`config.mk`:
```
export PLATFORM = asap7
export DESIGN_NAME = keypad_scanner
export DESIGN_NICKNAME = d
export VERILOG_FILES = /design/src/rtl/keypad_pkg.sv /design/src/rtl/sync_2ff.sv /design/src/rtl/keypad_scanner.sv
export SDC_FILE = /design/constraint.sdc
export NUM_CORES = 1
export LEC_CHECK = 0
export BUFFER_PORTS_ARGS = -buffer_cell BUFx2_ASAP7_75t_R
export CAP_MARGIN = 30
export CORE_MARGIN = 1.5
export CORE_UTILIZATION = 43
export CORNER = BC
export CTS_CLUSTER_SIZE = 28
export DETAILED_ROUTE_END_ITERATION = 10
export GPL_ROUTABILITY_DRIVEN = 0
export PLACE_DENSITY_LB_ADDON = 0.1
export RECOVER_POWER = 100
export SLEW_MARGIN = 20
export SYNTH_ARGS = -nofsm -noshare
export SYNTH_HDL_FRONTEND = slang
export SYNTH_SLANG_ARGS = --single-unit
```
`constraint.sdc`:
```
# times in ps, capacitances in fF
create_clock -name clk -period 370 [get_ports clk]
set_input_delay 92.5 -clock clk [delete_from_list [all_inputs] [get_ports clk]]
set_output_delay 92.5 -clock clk [all_outputs]
set_load 0.5 [all_outputs]
```
`src/rtl/keypad_pkg.sv`:
```
// Shared types and constants for the 4x4 keypad scanner: FSM states, the key
// legend lookup and the one-hot-low drive encoder.
package keypad_pkg;

   typedef enum logic [1:0] {
      StScan,
      StDebounce,
      StHold
   } state_e;

   // Indexed by {row, col}; legend of the Pmod KYPD.
   localparam logic [3:0] KEY_MAP [16] = '{
      4'h1, 4'h2, 4'h3, 4'hA,
      4'h4, 4'h5, 4'h6, 4'hB,
      4'h7, 4'h8, 4'h9, 4'hC,
      4'h0, 4'hF, 4'hE, 4'hD
   };

   function automatic logic [3:0] onehot_low(input logic [1:0] idx);
      logic [3:0] pat;
      pat = 4'b1111;
      pat[idx] = 1'b0;
      return pat;
   endfunction

endpackage

```
`src/rtl/sync_2ff.sv`:
```
// Two-flop synchronizer for asynchronous level inputs; resets to all-ones so
// idle pulled-up lines read as released.
module sync_2ff #(
   parameter int unsigned WIDTH = 4
) (
   input  logic             clk,
   input  logic             clr,
   input  logic [WIDTH-1:0] d,
   output logic [WIDTH-1:0] q
);

   logic [WIDTH-1:0] meta_q;
   logic [WIDTH-1:0] sync_q;

   always_ff @(posedge clk or posedge clr) begin
      if (clr) begin
         meta_q <= '1;
         sync_q <= '1;
      end else begin
         meta_q <= d;
         sync_q <= meta_q;
      end
   end

   assign q = sync_q;

endmodule

```
`src/rtl/keypad_scanner.sv`:
```
// 4x4 matrix keypad scanner: rotates an active-low column drive, debounces a
// single pressed key and shifts accepted hex codes into a 4-digit register.
module keypad_scanner
   import keypad_pkg::*;
#(
   parameter int unsigned COL_DWELL    = 100000,
   parameter int unsigned DEBOUNCE_CYC = 2000000
) (
   input  logic        clk,
   input  logic        clr,
   input  logic [3:0]  row,
   output logic [3:0]  col,
   output logic [3:0]  key_code,
   output logic        key_valid,
   output logic [15:0] digits
);

   localparam int unsigned CntMax = (COL_DWELL > DEBOUNCE_CYC) ? COL_DWELL : DEBOUNCE_CYC;
   localparam int unsigned CntW   = $clog2(CntMax);

   localparam logic [CntW-1:0] DwellLast = CntW'(COL_DWELL - 1);
   localparam logic [CntW-1:0] DebLast   = CntW'(DEBOUNCE_CYC - 1);
   localparam logic [CntW-1:0] CntOne    = CntW'(1);

   logic [3:0]      rs;
   state_e          state_q, state_d;
   logic [1:0]      col_idx_q, col_idx_d;
   logic [CntW-1:0] cnt_q, cnt_d;
   logic [1:0]      cand_row_q, cand_row_d;
   logic [3:0]      col_q;
   logic [3:0]      key_code_q, key_code_d;
   logic            key_valid_q, key_valid_d;
   logic [15:0]     digits_q, digits_d;
   logic            single_low;
   logic [1:0]      low_idx;
   logic [3:0]      new_code;

   sync_2ff #(
      .WIDTH(4)
   ) u_row_sync (
      .clk(clk),
      .clr(clr),
      .d  (row),
      .q  (rs)
   );

   // Exactly one row low; anything else is idle or a ghosting multi-press.
   always_comb begin
      single_low = 1'b1;
      low_idx    = 2'd0;
      unique case (rs)
         4'b1110: low_idx = 2'd0;
         4'b1101: low_idx = 2'd1;
         4'b1011: low_idx = 2'd2;
         4'b0111: low_idx = 2'd3;
         default: single_low = 1'b0;
      endcase
   end

   assign new_code = KEY_MAP[{cand_row_q, col_idx_q}];

   always_comb begin
      state_d     = state_q;
      col_idx_d   = col_idx_q;
      cnt_d       = cnt_q;
      cand_row_d  = cand_row_q;
      key_code_d  = key_code_q;
      key_valid_d = 1'b0;
      digits_d    = digits_q;

      unique case (state_q)
         StScan: begin
            if (cnt_q == DwellLast) begin
               cnt_d = '0;
               if (single_low) begin
                  cand_row_d = low_idx;
                  state_d    = StDebounce;
               end else begin
                  col_idx_d = col_idx_q + 2'd1;
               end
            end else begin
               cnt_d = cnt_q + CntOne;
            end
         end

         StDebounce: begin
            if (rs == onehot_low(cand_row_q)) begin
               if (cnt_q == DebLast) begin
                  key_valid_d = 1'b1;
                  key_code_d  = new_code;
                  digits_d    = {digits_q[11:0], new_code};
                  cnt_d       = '0;
                  state_d     = StHold;
               end else begin
                  cnt_d = cnt_q + CntOne;
               end
            end else begin
               cnt_d     = '0;
               col_idx_d = col_idx_q + 2'd1;
               state_d   = StScan;
            end
         end

         StHold: begin
            // Wait for a debounced release so a held key never repeats.
            if (rs == 4'b1111) begin
               if (cnt_q == DebLast) begin
                  cnt_d     = '0;
                  col_idx_d = col_idx_q + 2'd1;
                  state_d   = StScan;
               end else begin
                  cnt_d = cnt_q + CntOne;
               end
            end else begin
               cnt_d = '0;
            end
         end

         default: begin
            cnt_d   = '0;
            state_d = StScan;
         end
      endcase
   end

   always_ff @(posedge clk or posedge clr) begin
      if (clr) begin
         state_q     <= StScan;
         col_idx_q   <= 2'd0;
         cnt_q       <= '0;
         cand_row_q  <= 2'd0;
         col_q       <= 4'b1110;
         key_code_q  <= 4'h0;
         key_valid_q <= 1'b0;
         digits_q    <= 16'h0000;
      end else begin
         state_q     <= state_d;
         col_idx_q   <= col_idx_d;
         cnt_q       <= cnt_d;
         cand_row_q  <= cand_row_d;
         col_q       <= onehot_low(col_idx_d);
         key_code_q  <= key_code_d;
         key_valid_q <= key_valid_d;
         digits_q    <= digits_d;
      end
   end

   assign col       = col_q;
   assign key_code  = key_code_q;
   assign key_valid = key_valid_q;
   assign digits    = digits_q;

endmodule

```
# Word level (Yosys, flattened, before mapping)
# Memories as Yosys holds them, arrays and structs flattened.
# Index checks and enable logic that the tools add are counted.
[totals]
ff_bits = 60
latch_bits = 0
ramBits = 0
rom_bits = 64
inputBits = 6
output_inout_bits = 25
word_cells = 72
mem_count = 1
[memory_table]
columns = ["memory", "words", "word_bits", "read_ports", "rd_ports_with_merged_regs", "wr", "line_no", "rtl"]
rows = [
  ["(name not given)", 16, 4, 1, 0, 0, "keypad_scanner.sv:60", "assign new_code = KEY_MAP[{cand_row_q, col_idx_q}];"],
]
[op_classes]
addsub = 2
mul = 0
div_mod_pow = 0
n_lt_le_gt_ge = 5
eq_ne = 15
shifts = 0
muxes = 29
bitwise = 3
reduce_logical = 7
[ops]
columns = ["op", "count"]
rows = [
  ["two-way mux 21 bit", 4],
  ["case mux 21 bit (3 select lines)", 1],
  ["two-way mux 2 bit", 11],
  ["adder 21 x 1 -> 21 bit, second input constant", 1],
  ["equality test 21 x 17 -> 1 bit, second input constant", 1],
  ["equality test 21 bit, second input constant", 1],
  ["case mux 2 bit (3 select lines)", 3],
  ["equality test 4 bit, second input constant", 4],
  ["two-way mux 4 bit", 2],
  ["!= test 2 bit, second input constant", 4],
  ["NOT 4 bit", 2],
  ["< comparator 2 x 3 -> 1 bit, second input constant", 2],
  ["two-way mux 1 bit", 6],
  ["AND reduction 3 bit", 2],
  ["greater-or-equal comparator 5 bit, second input constant", 1],
  ["NOT 4 -> 5 bit", 1],
  ["AND reduction 5 bit", 1],
  ["demux 1 bit (select 2 bit)", 2],
  ["equality test 4 x 3 -> 1 bit, second input constant", 1],
  ["equality test 4 bit", 1],
  ["greater-or-equal comparator 2 x 1 -> 1 bit, second input constant", 2],
  ["OR reduction 4 bit", 1],
  ["!= test 3 bit, second input constant", 1],
  ["adder 2 x 1 -> 2 bit, second input constant", 1],
  ["other kinds (4)", 5],
]

# Depth between registers and ports, before layout
# Gate-level depths: netlist of run 1.
[depth]
ltp_word = 13
mapped_depth = 9

# Modules after synthesis
# A second synthesis of run 1 with hierarchy kept.
[unflattened]
hier_cells = 310
area_unflattened_um2 = 43.871
[by_module_without_submodules]
columns = ["module", "n_inst", "cells_each", "area_each_um2"]
rows = [
  ["keypad_scanner", 1, 292, 40.139],
  ["sync_2ff", 1, 18, 3.732],
]

# Worst setup path after synthesis of run 1
# No wires, ideal clock.
[synth_path]
path_kind = "flip-flop to flip-flop"
start = "register cnt_q[0]"
end = "register cnt_q[20]"
arrival_ps = 261.5
t_required_ps = 355.4
slack_ps = 93.9
path_stages_with_launch = 9
n_path_buf = 1
period_less_slack_ps = 276.1
path_cell_list = "DFFASRHQNx1 > OR4x1 > BUFx6f > OR4x1 > OR4x1 > OR3x2 > OR3x1 > XOR2x2 > AND2x4"
[synth_between]
elab_chain_len = 4
elab_cells_between_ends = 8
classes_between = "add/sub (1); eq/ne (2); mux (5)"
[synth_lines]
columns = ["element", "line_no", "rtl"]
rows = [
  ["start, declared", "keypad_scanner.sv:28", "logic [CntW-1:0] cnt_q, cnt_d;"],
  ["start signal, assigned", "keypad_scanner.sv:139", "cnt_q <= cnt_d;"],
  ["adder 21 x 1 -> 21 bit or equality test 21 bit (tied branches)", "-", ""],
  ["two-way mux 21 bit", "keypad_scanner.sv:88, keypad_scanner.sv:107", ""],
  ["two-way mux 21 bit, on equally long branches", "keypad_scanner.sv:106, keypad_scanner.sv:87", ""],
  ["case mux 21 bit (3 select lines) *", "keypad_scanner.sv:71", "unique case (state_q)"],
  ["net cnt_d[20]", "keypad_scanner.sv:28", ""],
]
# Mark *: on every way through the listed nets, which the timed path passes. The rest lies on a longest branch.
# A chain may end at the register's enable or synchronous reset.

# Final worst setup path of run 1
# Same ends and word-level chain as after synthesis.

==> results of run 1 <==
cells in the mapped netlist, types with 7 or more instances:
cell,number
AND4x1,7
NAND2x1,23
NOR2x1,7
BUFx2,17
DFFASRHQNx1,56
AND3x1,20
OR3x1,27
AO21x1,9
OA21x2,20
AND2x2,10
OR2x2,8
INVx1,42
OR4x1,8
cell type report:
| cell class | count | area, um^2 | area share, % |
|---|---|---|---|
| Inverter | 42 | 1.84 | 3.88 |
| Tie cell | 56 | 2.45 | 5.17 |
| Tap cell | 70 | 2.04 | 4.31 |
| Timing Repair Buffer | 33 | 2.41 | 5.08 |
| Sequential cell | 56 | 21.2 | 44.8 |
| Clock inverter | 2 | 0.160 | 0.339 |
| Clock buffer | 6 | 0.598 | 1.26 |
| Multi-Input combinational cell | 167 | 16.6 | 35.1 |
through the flow:
| step | hold slack (ps) | power (mW) |
|---|---|---|
| 2_1_floorplan | 30.8 | 0.161 |
| 3_3_place_gp | 31.0 | 0.164 |
| 3_5_place_dp | 31.4 | 0.164 |
| 4_1_cts | 32.2 | 0.275 |
| 5_1_grt | 32.5 | 0.283 |
| 6_report | 31.8 | 0.272 |
cells by family (layout without fill, tap and decap cells):
kind of cell | Yosys count | in the layout
xor+xnor | 10 | 10
fa+ha+maj | 1 | 1
simple gates | 118 | 118
flops | 56 | 56
compound gates | 38 | 38
buf+inv | 60 | 83
other cells | 1 | 56
per-layer routing:
metal	vias to the layer above	global-route usage (%)
M1	1019	-
M2	1471	11.4
M3	100	9.73
M4	24	1.43
M5	0	1.37
M6	0	0
M7	-	0
report_power, final:
group / leakage, nW / switching [mW] / internal [mW]
Clock: 0.560 / 0.0725 / 0.0407
Sequential: 5.92 / 0.00242 / 0.140
Combinational: 16.5 / 0.0121 / 0.00484
worst max-delay path, cell delays in order (launching register included):
cell and delay [ps]:
DFFASRHQNx1 59, OR4x1 51, OR4x1 43, OR4x1 37, OR3x1 32, OR3x1 26
XOR2x2 26, AND2x4 13
state kept, by name, indices dropped and copies added, names as in the netlist:
register           flops
state_q                2
key_code               3
key_valid              1
digits                13
cnt_q                 21
u_row_sync.q           4
col                    4
u_row_sync.meta_q      4
col_idx_q              2
cand_row_q             2
layout by cell type, fill, tap and decap left out, drive strengths merged, types with 2 or more instances in the layout:
cell,n
DFFASRHQN,56
TIEHI,56
INV,44
BUF,39
OR3,28
NAND2,23
AND3,20
OA21,20
AND2,11
AO21,9
OR4,8
OR2,8
AND4,7
NOR2,7
XOR2,5
XNOR2,5
OAI21,4
AOI21,3
NOR3,2
NAND3,2
AO221,2
worst paths after layout:
path / from / to / slack (ps)
min reg2reg: u_row_sync.meta_q[3] / u_row_sync.q[3] / 32
max in group asynchronous: clr / u_row_sync.meta_q[2] / 195
max reg2reg: cnt_q[0] / cnt_q[20] / 66
min in group asynchronous: clr / col[0] / 101
min: u_row_sync.meta_q[3] / u_row_sync.q[3] / 32
max: cnt_q[0] / cnt_q[20] / 66
==> metrics.yaml, run 1 <==
status: "finished, final reports clean"
clk_latency_ps: 44
place_ws_ps: 75.2
dieArea_um2: 163
vias: 2614
synth.ff_latch_count: 56
ys_warn_count: 1
fillers: 480
path_class: "reg -> reg"
netlist.area_leader.share_pct: 51.6
dp_hpwl_um: 465
layout-drive-gt1-share_pct: 25.1
synth_cell_type_count: 27
clk_pin_slew_ps: 37
synth-xor-area-share_pct: 3.90
grt_pass1_vias: 2381
slew_violations: 0
viasPerCell: 6.05
core_area_um2: 91.9
maxCapViolations: 0
die_h_um: 12.8
dr.pass1.iters: 2
worst_setup_path_start_kind: "flop"
tns_ps: 0
grt_pass1_wl_um: 1070
synthAdderAreaFrac_pct: 0.319
slew_headroom_pct: 38.9
fin_cells: 432
fin_util_pct: 51.5
leakage_nw: 23.0
setup_viol: 0
worstMarginPinSlew_ps: 196
powerDensity_nw_per_um2: 5750
vdd_drop_max_v: 0.00194
postLayoutCellArea_um2: 47.3
placed_area_um2: 46.7
clkSinkCount: 56
final.period_utilization_pct: 82.0
die_w_um: 12.8
setup_slack_ps: 66.5
diodes: 0
dr.max_layer_used: "M5"
synth_area_um2: 41.1
clk_path_buf_depth: 2
synth_comb_area_leader: "simple AND/OR/NAND/NOR gates"
synth_top_cells_by_area: "DFFASRHQNx1, OR3x1, OA21x2, NAND2x1, INVx1"
hold_viol_final: 0
syn_area_per_cell_um2: 0.145
drtIter0Drc: 83
synthToLayoutAreaGrowth_pct: 15.1
floorplan.initialDensity_pct: 44.8
drt-total-wl_um: 636
synthArstFlopShare_pct: 100
wl_per_cell_um: 1.47
dr_wl_m3_um: 306
cts_root_buf: "BUFx2"
r2r_cells: 7
max_freq_mhz: 3290
min_path_type: "reg -> reg"
dr_wl_m4_um: 36
synth_compound_area_share_pct: 9.57
drc: 0
syn_inst: 284
cts-hold-fix-buffers: 0
wl_m2_um: 274
arrival_ps: 334
yosysSeqAreaShare_pct: 51.6
ctsResizeCount: 0
cts_setup_buffers: 0
endpoint_kind: "flop"
cp_max_fo: 9
track_usage_pct: 4.90
io-pin-count: 31
place_inst: 424
yosysTopAreaCell: "DFFASRHQNx1"
holdPathStages: 1
synth_top_flop_cell: "DFFASRHQNx1"
final_nets: 367
yosys.area_share.simple_pct: 26.7
numCtsBuffers: 5
grt_overflow: 0
tritoncts: "built"
grt_setup_unrepaired: "false"
port_buffers: 30
grt_start_max_net_pins: 57
rows: 35
fin_skew_ps: 4.76
required_ps: 401
fin_crit_ps: 304
antenna_left: 0
htreeDepth: 2
Note: power is estimated with default switching activity, not from simulation.
==> inputs of run 2 (changes only) <==
--- a/config.mk
+++ b/config.mk
@@ -5,6 +5,7 @@
 export SDC_FILE = /design/constraint.sdc
 export NUM_CORES = 1
 export LEC_CHECK = 0
+export ABC_AREA = 1
 export BUFFER_PORTS_ARGS = -buffer_cell BUFx2_ASAP7_75t_R
 export CAP_MARGIN = 30
 export CORE_MARGIN = 1.5
==> constraint.sdc (replaced) <==
# times in ps, capacitances in fF
create_clock -name clk -period 250 [get_ports clk]
set_input_delay 62.5 -clock clk [delete_from_list [all_inputs] [get_ports clk]]
set_output_delay 62.5 -clock clk [all_outputs]
set_load 0.5 [all_outputs]
==> run 2 against run 1 <==
Effect of this change: cell count increased by 21%; sequential power increased by 47%; clock skew increased by 0.51 ps; sequential share of layout area decreased by 6.7 points; area after synthesis increased by 17%; clock power increased by 35%; critical path depth increased by 3; setup slack got worse by 52 ps; largest cell class is now multi-input gates.
==> metrics.yaml, run 2 <==
status: "finished, final reports clean"  # unchanged
synthToLayoutAreaGrowth_pct: 15.8  # was 15.1%
clk_pin_slew_ps: 37  # about the same
vdd_drop_max_v: 0.00300  # was 0.00194 V
top_register: "cnt_q"  # unchanged
netlist.area_leader.share_pct: 44.2  # was 51.6%
cp_max_fo: 7  # was 9
power_frac_clock_pct: 38.7  # was 41.6%
placed_area_um2: 54.5  # was 46.7 um^2
clkSinkCount: 56  # unchanged
final.period_utilization_pct: 94.1  # was 82.0%
place_inst: 505  # was 424
slew_violations: 0  # unchanged
seqPwrFrac_pct: 53.0  # was 52.2%
final_cell_mix: "INVx1, DFFASRHQNx1, TIEHIx1"  # was DFFASRHQNx1, TIEHIx1, INVx1
path_class: "reg -> reg"  # unchanged
leakage_nw: 28.6  # was 23.0 nW
wl_per_cell_um: 1.36  # was 1.47 um
r2r_cells: 10  # was 7
synth_common_cells: "INVx1, DFFASRHQNx1, NAND2x1"  # was DFFASRHQNx1, INVx1, OR3x1
postLayoutCellArea_um2: 55.7  # was 47.3 um^2
clk_path_buf_depth: 2  # unchanged
wl_m2_um: 297  # was 274 um
drt-total-wl_um: 708  # was 636 um
tns_ps: 0  # unchanged
dieArea_um2: 184  # was 163 um^2
min_path_type: "in -> reg"  # was reg -> reg
layout-drive-gt1-share_pct: 22.7  # was 25.1%
worstMarginPinSlew_ps: 206  # was 196 ps
yosysTopAreaCell: "DFFASRHQNx1"  # unchanged
grt_overflow: 0  # unchanged
largest_register_ffs: 21  # unchanged
fin_crit_ps: 235  # was 304 ps
fillers: 615  # was 480
track_usage_pct: 5.00  # was 4.90%
r2r_start: "u_row_sync.q[3]"  # was cnt_q[0]
grt_setup_unrepaired: "false"  # unchanged
numCtsBuffers: 5  # unchanged
ff2ff_setup_slack_ps: 15  # was 66 ps
intPower_uw: 254  # was 185 uW
floorplan.initialDensity_pct: 44.5  # was 44.8%
synth.ff_latch_count: 56  # unchanged
dr.pass1.iters: 3  # was 2
drtIter0Drc: 21  # was 83
die_h_um: 13.6  # was 12.8 um
drc: 0  # unchanged
pwr-share-comb_pct: 8.4  # was 6.2%
cts_root_buf: "BUFx2"  # unchanged
rows: 38  # was 35
synth_top_flop_cell: "DFFASRHQNx1"  # unchanged
die_w_um: 13.6  # was 12.8 um
place_ws_ps: 10.6  # was 75.2 ps
antenna_left: 0  # unchanged
synth_area_um2: 48.1  # was 41.1 um^2
max_freq_mhz: 4250  # was 3290 MHz
io-pin-count: 31  # unchanged
crit_start: "u_row_sync.q[3]"  # was cnt_q[0]
clk_latency_ps: 46  # was 44 ps
crit_end: "cnt_q[20]"  # unchanged
tritoncts: "built"  # unchanged
syn_area_per_cell_um2: 0.138  # was 0.145 um^2
slew_headroom_pct: 35.5  # was 38.9%
fin_util_pct: 51.5  # about the same
diodes: 0  # unchanged
ctsResizeCount: 0  # unchanged
arrival_ps: 269  # was 334 ps
final_nets: 450  # was 367
synth_top_cells_by_area: "DFFASRHQNx1, NAND2x1, NOR2x1, INVx1, AO21x1"  # was DFFASRHQNx1, OR3x1, OA21x2, NAND2x1, INVx1
yosysMostFrequentCell: "INVx1"  # was DFFASRHQNx1
p_switching_uw: 141  # was 87.0 uW
port_buffers: 30  # unchanged
endpoint_kind: "flop"  # unchanged
swShare_pct: 35.7  # was 32.0%
core_area_um2: 108  # was 91.9 um^2
vias: 2814  # was 2,614
yosysSeqAreaShare_pct: 44.2  # was 51.6%
hold_viol_final: 0  # unchanged
powerDensity_nw_per_um2: 7100  # was 5750 nW/um^2
synth_cell_type_count: 28  # was 27
ys_warn_count: 1  # unchanged
syn_inst: 348  # was 284
grt_pass1_vias: 2732  # was 2,381
grt_pass1_wl_um: 1220  # was 1070 um
setup_viol: 0  # unchanged
dp_hpwl_um: 555  # was 465 um
final_common_cell: "INVx1"
grt_start_max_net_pins: 57  # unchanged
setup_slack_ps: 14.8  # was 66.5 ps
dr_wl_m3_um: 353  # was 306 um
synthArstFlopShare_pct: 100  # unchanged
fin_skew_ps: 5.27  # was 4.76 ps
required_ps: 284  # was 401 ps
viasPerCell: 5.40  # was 6.05
dr_wl_m4_um: 41  # was 36 um
worst_setup_path_start_kind: "flop"  # unchanged
htreeDepth: 2  # unchanged
maxCapViolations: 0  # unchanged
fin_cells: 521  # was 432
r2r_end: "cnt_q[20]"  # unchanged
-- run 2: cell types whose count changed after synthesis, moves of 8 or more --
cell / delta
AND3x1: -8
AO21x1: +16
BUFx2: -12
INVx1: +22
NAND2x1: +24
NAND2x2: +8
NAND3x1: +8
NOR2x1: +39
OA21x2: -19
OAI21x1: +9
OR3x1: -24
-- run 2: critical path, cell delays in order, from the launching register on --
cell	delay, ps
DFFASRHQNx1	66
BUFx2	23
OAI21x1	14
NAND3x2	10
INVx2	9
NAND2x2	10
AOI21x1	15
NOR2x1	15
NAND2x2	19
INVx1	24
AOI21x1	15
-- run 2: layout make-up --
class	instances	area, um^2	area share (%)
multi-input cells	210	22.4	40.3
well taps	76	2.22	3.98
tie cells	56	2.45	4.40
flip-flops and latches	56	21.2	38.1
clock inverters	3	0.277	0.498
repair buffers	46	3.62	6.50
clock buffers	5	0.365	0.655
inverters	69	3.08	5.53
-- run 2: how the worst min path moves through the flow --
stage | start | end | slack [ps] | cells after the start
final | row[1] | u_row_sync.meta_q[1] | 13 | 1
after floorplan | u_row_sync.meta_q[0] | u_row_sync.q[0] | 31 | 1
after CTS | row[3] | u_row_sync.meta_q[3] | 11 | 1
after global placement | u_row_sync.meta_q[0] | u_row_sync.q[0] | 31 | 1
after global routing | row[1] | u_row_sync.meta_q[1] | 8 | 1
after detailed placement | u_row_sync.meta_q[1] | u_row_sync.q[1] | 31 | 1
-- run 2: what timing repair did --
action / CTS / global route
setup endpoints to repair: 0 / 9
hold buffers: 0 / 0
setup buffers: 0 / 8
-- run 2: cell families (layout without fill, tap and decap cells) --
logic type               Yosys count  after routing  share of synthesized area, %
flip-flops                        56             56                          44.2
XOR/XNOR                          11             11                          3.67
other                              1             56                        0.0910
buffers and inverters             81            123                          8.83
AND/OR/NAND/NOR                  152            152                          33.1
AO/OA/AOI/OAI                     46             46                          9.86
adder cells (fa/ha/maj)            1              1                         0.273
-- run 2: per-layer routing --
metal | share of wire, % | GRT usage (%) | vias to the layer above
M1 | - | - | 1181
M2 | 42 | 11.2 | 1541
M3 | 50 | 10.3 | 78
M4 | 5.8 | 1.50 | 14
M5 | 2.3 | 1.36 | 0
M6 | 0 | 0 | 0
M7 | 0 | 0 | -
-- run 2: through the flow --
stage	total power, mW	hold WS, ps
2_1_floorplan	0.244	30.8
3_3_place_gp	0.247	31.0
3_5_place_dp	0.248	31.3
4_1_cts	0.399	10.8
5_1_grt	0.411	8.34
6_report	0.395	12.8
-- run 2: power by group through the flow --
stage / clock network, mW / logic (mW) / registers [mW]
floorplan: 0 / 0.0286 / 0.215
global placement: 0 / 0.0308 / 0.217
detailed placement: 0 / 0.0309 / 0.217
CTS: 0.158 / 0.0309 / 0.210
global route: 0.166 / 0.0355 / 0.210
finish: 0.153 / 0.0331 / 0.209
==> inputs of run 3 (changes only) <==
--- a/config.mk
+++ b/config.mk
@@ -11,6 +11,7 @@
 export CORE_MARGIN = 1.5
 export CORE_UTILIZATION = 43
 export CORNER = BC
+export CTS_BUF_LIST = BUFx8_ASAP7_75t_R
 export CTS_CLUSTER_SIZE = 28
 export DETAILED_ROUTE_END_ITERATION = 10
 export GPL_ROUTABILITY_DRIVEN = 0
==> run 3 against run 2 <==
Effect of this change: clock power rose by 42%; sequential share of layout area fell by 0.16 points; clock-buffer cell count did not move; sequential power barely moved; global-route usage barely moved; hold slack improved by 8.6 ps; setup slack got worse by 7.6 ps; die area did not move; design area rose by 0.42%; largest cell class unchanged; maximum frequency fell by 3.1%.
==> metrics.yaml, run 3 (synthesized netlist as in run 2, its figures left out) <==
worstMarginPinSlew_ps: 206  # about the same
leakage_nw: 28.8  # was 28.6 nW
port_buffers: 30  # unchanged
tritoncts: "built"  # unchanged
diodes: 0  # unchanged
dr.pass1.iters: 3  # unchanged
die_h_um: 13.6  # unchanged
grt_pass1_wl_um: 1220  # about the same
r2r_end: "cnt_q[1]"  # was cnt_q[20]
drtIter0Drc: 24  # was 21
slew_headroom_pct: 35.7  # was 35.5%
r2r_cells: 10  # unchanged
arrival_ps: 268  # was 269 ps
required_ps: 275  # was 284 ps
viasPerCell: 5.42  # was 5.40
grt_pass1_vias: 2730  # was 2,732
cts_root_buf: "BUFx8"  # was BUFx2
dp_hpwl_um: 555  # unchanged
core_area_um2: 108  # unchanged
endpoint_kind: "flop"  # unchanged
setup_viol: 0  # unchanged
grt_start_max_net_pins: 57  # unchanged
numCtsBuffers: 5  # unchanged
drc: 0  # unchanged
cp_max_fo: 10  # was 7
cts-hold-fix-buffers: 0  # unchanged
track_usage_pct: 5.04  # was 5.00%
holdPathStages: 1  # unchanged
hold_end: "u_row_sync.meta_q[1]"  # unchanged
grt_overflow: 0  # unchanged
floorplan.initialDensity_pct: 44.5  # unchanged
io-pin-count: 31  # unchanged
clk_latency_ps: 39  # was 46 ps
r2r_start: "u_row_sync.q[3]"  # unchanged
holdWs_ps: 21.3  # was 12.8 ps
clk_path_buf_depth: 2  # unchanged
placed_area_um2: 54.5  # unchanged
status: "finished, final reports clean"  # unchanged
maxCapViolations: 0  # unchanged
final_nets: 446  # was 450
clkSinkCount: 56  # unchanged
final_cell_mix: "INVx1, DFFASRHQNx1, TIEHIx1"  # unchanged
dr_wl_m4_um: 40  # was 41 um
layout-drive-gt1-share_pct: 22.2  # was 22.7%
vdd_drop_max_v: 0.00428  # was 0.00300 V
largest_register_ffs: 21  # unchanged
synthToLayoutAreaGrowth_pct: 16.3  # was 15.8%
slew_violations: 0  # unchanged
min_path_type: "in -> reg"  # unchanged
setup_slack_ps: 7.23  # was 14.8 ps
wl_per_cell_um: 1.37  # was 1.36 um
final_common_cell: "INVx1"  # unchanged
ff2ff_setup_slack_ps: 7  # was 15 ps
vias: 2802  # was 2,814
tns_ps: 0  # unchanged
ctsResizeCount: 0  # unchanged
rows: 38  # unchanged
wl_m2_um: 300  # was 297 um
hold_viol_final: 0  # unchanged
fin_skew_ps: 2.92  # was 5.27 ps
top_register: "cnt_q"  # unchanged
max_freq_mhz: 4120  # was 4250 MHz
antenna_left: 0  # unchanged
dr_wl_m3_um: 350  # was 353 um
worst_setup_path_start_kind: "flop"  # unchanged
place_ws_ps: 10.6  # unchanged
die_w_um: 13.6  # unchanged
htreeDepth: 2  # unchanged
clk_pin_slew_ps: 16  # was 37 ps
cts_setup_buffers: 0  # unchanged
final.period_utilization_pct: 97.1  # was 94.1%
fin_util_pct: 51.7  # was 51.5%
drt-total-wl_um: 708  # unchanged
powerDensity_nw_per_um2: 8250  # was 7100 nW/um^2
dieArea_um2: 184  # unchanged
postLayoutCellArea_um2: 55.9  # was 55.7 um^2
worst_hold_startpoint: "row[1]"  # unchanged
path_class: "reg -> reg"  # unchanged
fin_crit_ps: 243  # was 235 ps
-- run 3: changes by cell type in the layout (fill, tap and decap cells not counted), sizes merged --
cell,previous run,this run
BUF,51,47
-- run 3: area by class of cell --
cell class / count / area (um^2)
Clock inverter: 3 / 0.277
Timing Repair Buffer: 42 / 3.32
Sequential cell: 56 / 21.2
Fill cell: 606 / 52.2
Multi-Input combinational cell: 210 / 22.4
Clock buffer: 5 / 0.875
Inverter: 69 / 3.09
Tap cell: 76 / 2.22
Tie cell: 56 / 2.45
-- run 3: worst max path at each step --
stage	startpoint	end	depth (start not counted)	slack, ps
floorplan	clr	col[1]	1	27
global placement	u_row_sync.q[3]	cnt_q[1]	10	15
detailed placement	u_row_sync.q[3]	cnt_q[1]	10	11
CTS	u_row_sync.q[3]	cnt_q[1]	10	9
global route	u_row_sync.q[3]	cnt_q[3]	10	-1
finish	u_row_sync.q[3]	cnt_q[1]	10	7
-- run 3: power by group --
group / switching [mW] / total, mW / leakage (nW) / internal, mW
Combinational: 0.0233 / 0.0333 / 21.9 / 0.00993
Sequential: 0.00264 / 0.210 / 5.92 / 0.208
Clock: 0.118 / 0.217 / 0.973 / 0.0995
-- run 3: per-stage QoR --
step | cells | power, mW
after floorplan | 403 | 0.244
after global placement | 505 | 0.247
after detailed placement | 505 | 0.248
after CTS | 513 | 0.466
after global routing | 517 | 0.479
final | 517 | 0.461
-- run 3: critical path, cell delays in order (launching register included) --
cell and delay (ps):
DFFASRHQNx1 62, BUFx3 22, OAI21x1 14, NAND3x2 11, INVx2 9, NAND2x2 10, AOI21x1 15, NOR2x1 16
NAND2x2 25, BUFx3 23, AND3x1 18
-- run 3: layer usage --
layer	track usage [%]	up-vias	share of wire, %
M1	-	1173	-
M2	11.3	1541	42
M3	10.3	75	49
M4	1.46	13	5.6
M5	1.50	0	2.4
M6	0	0	0
M7	0	-	0
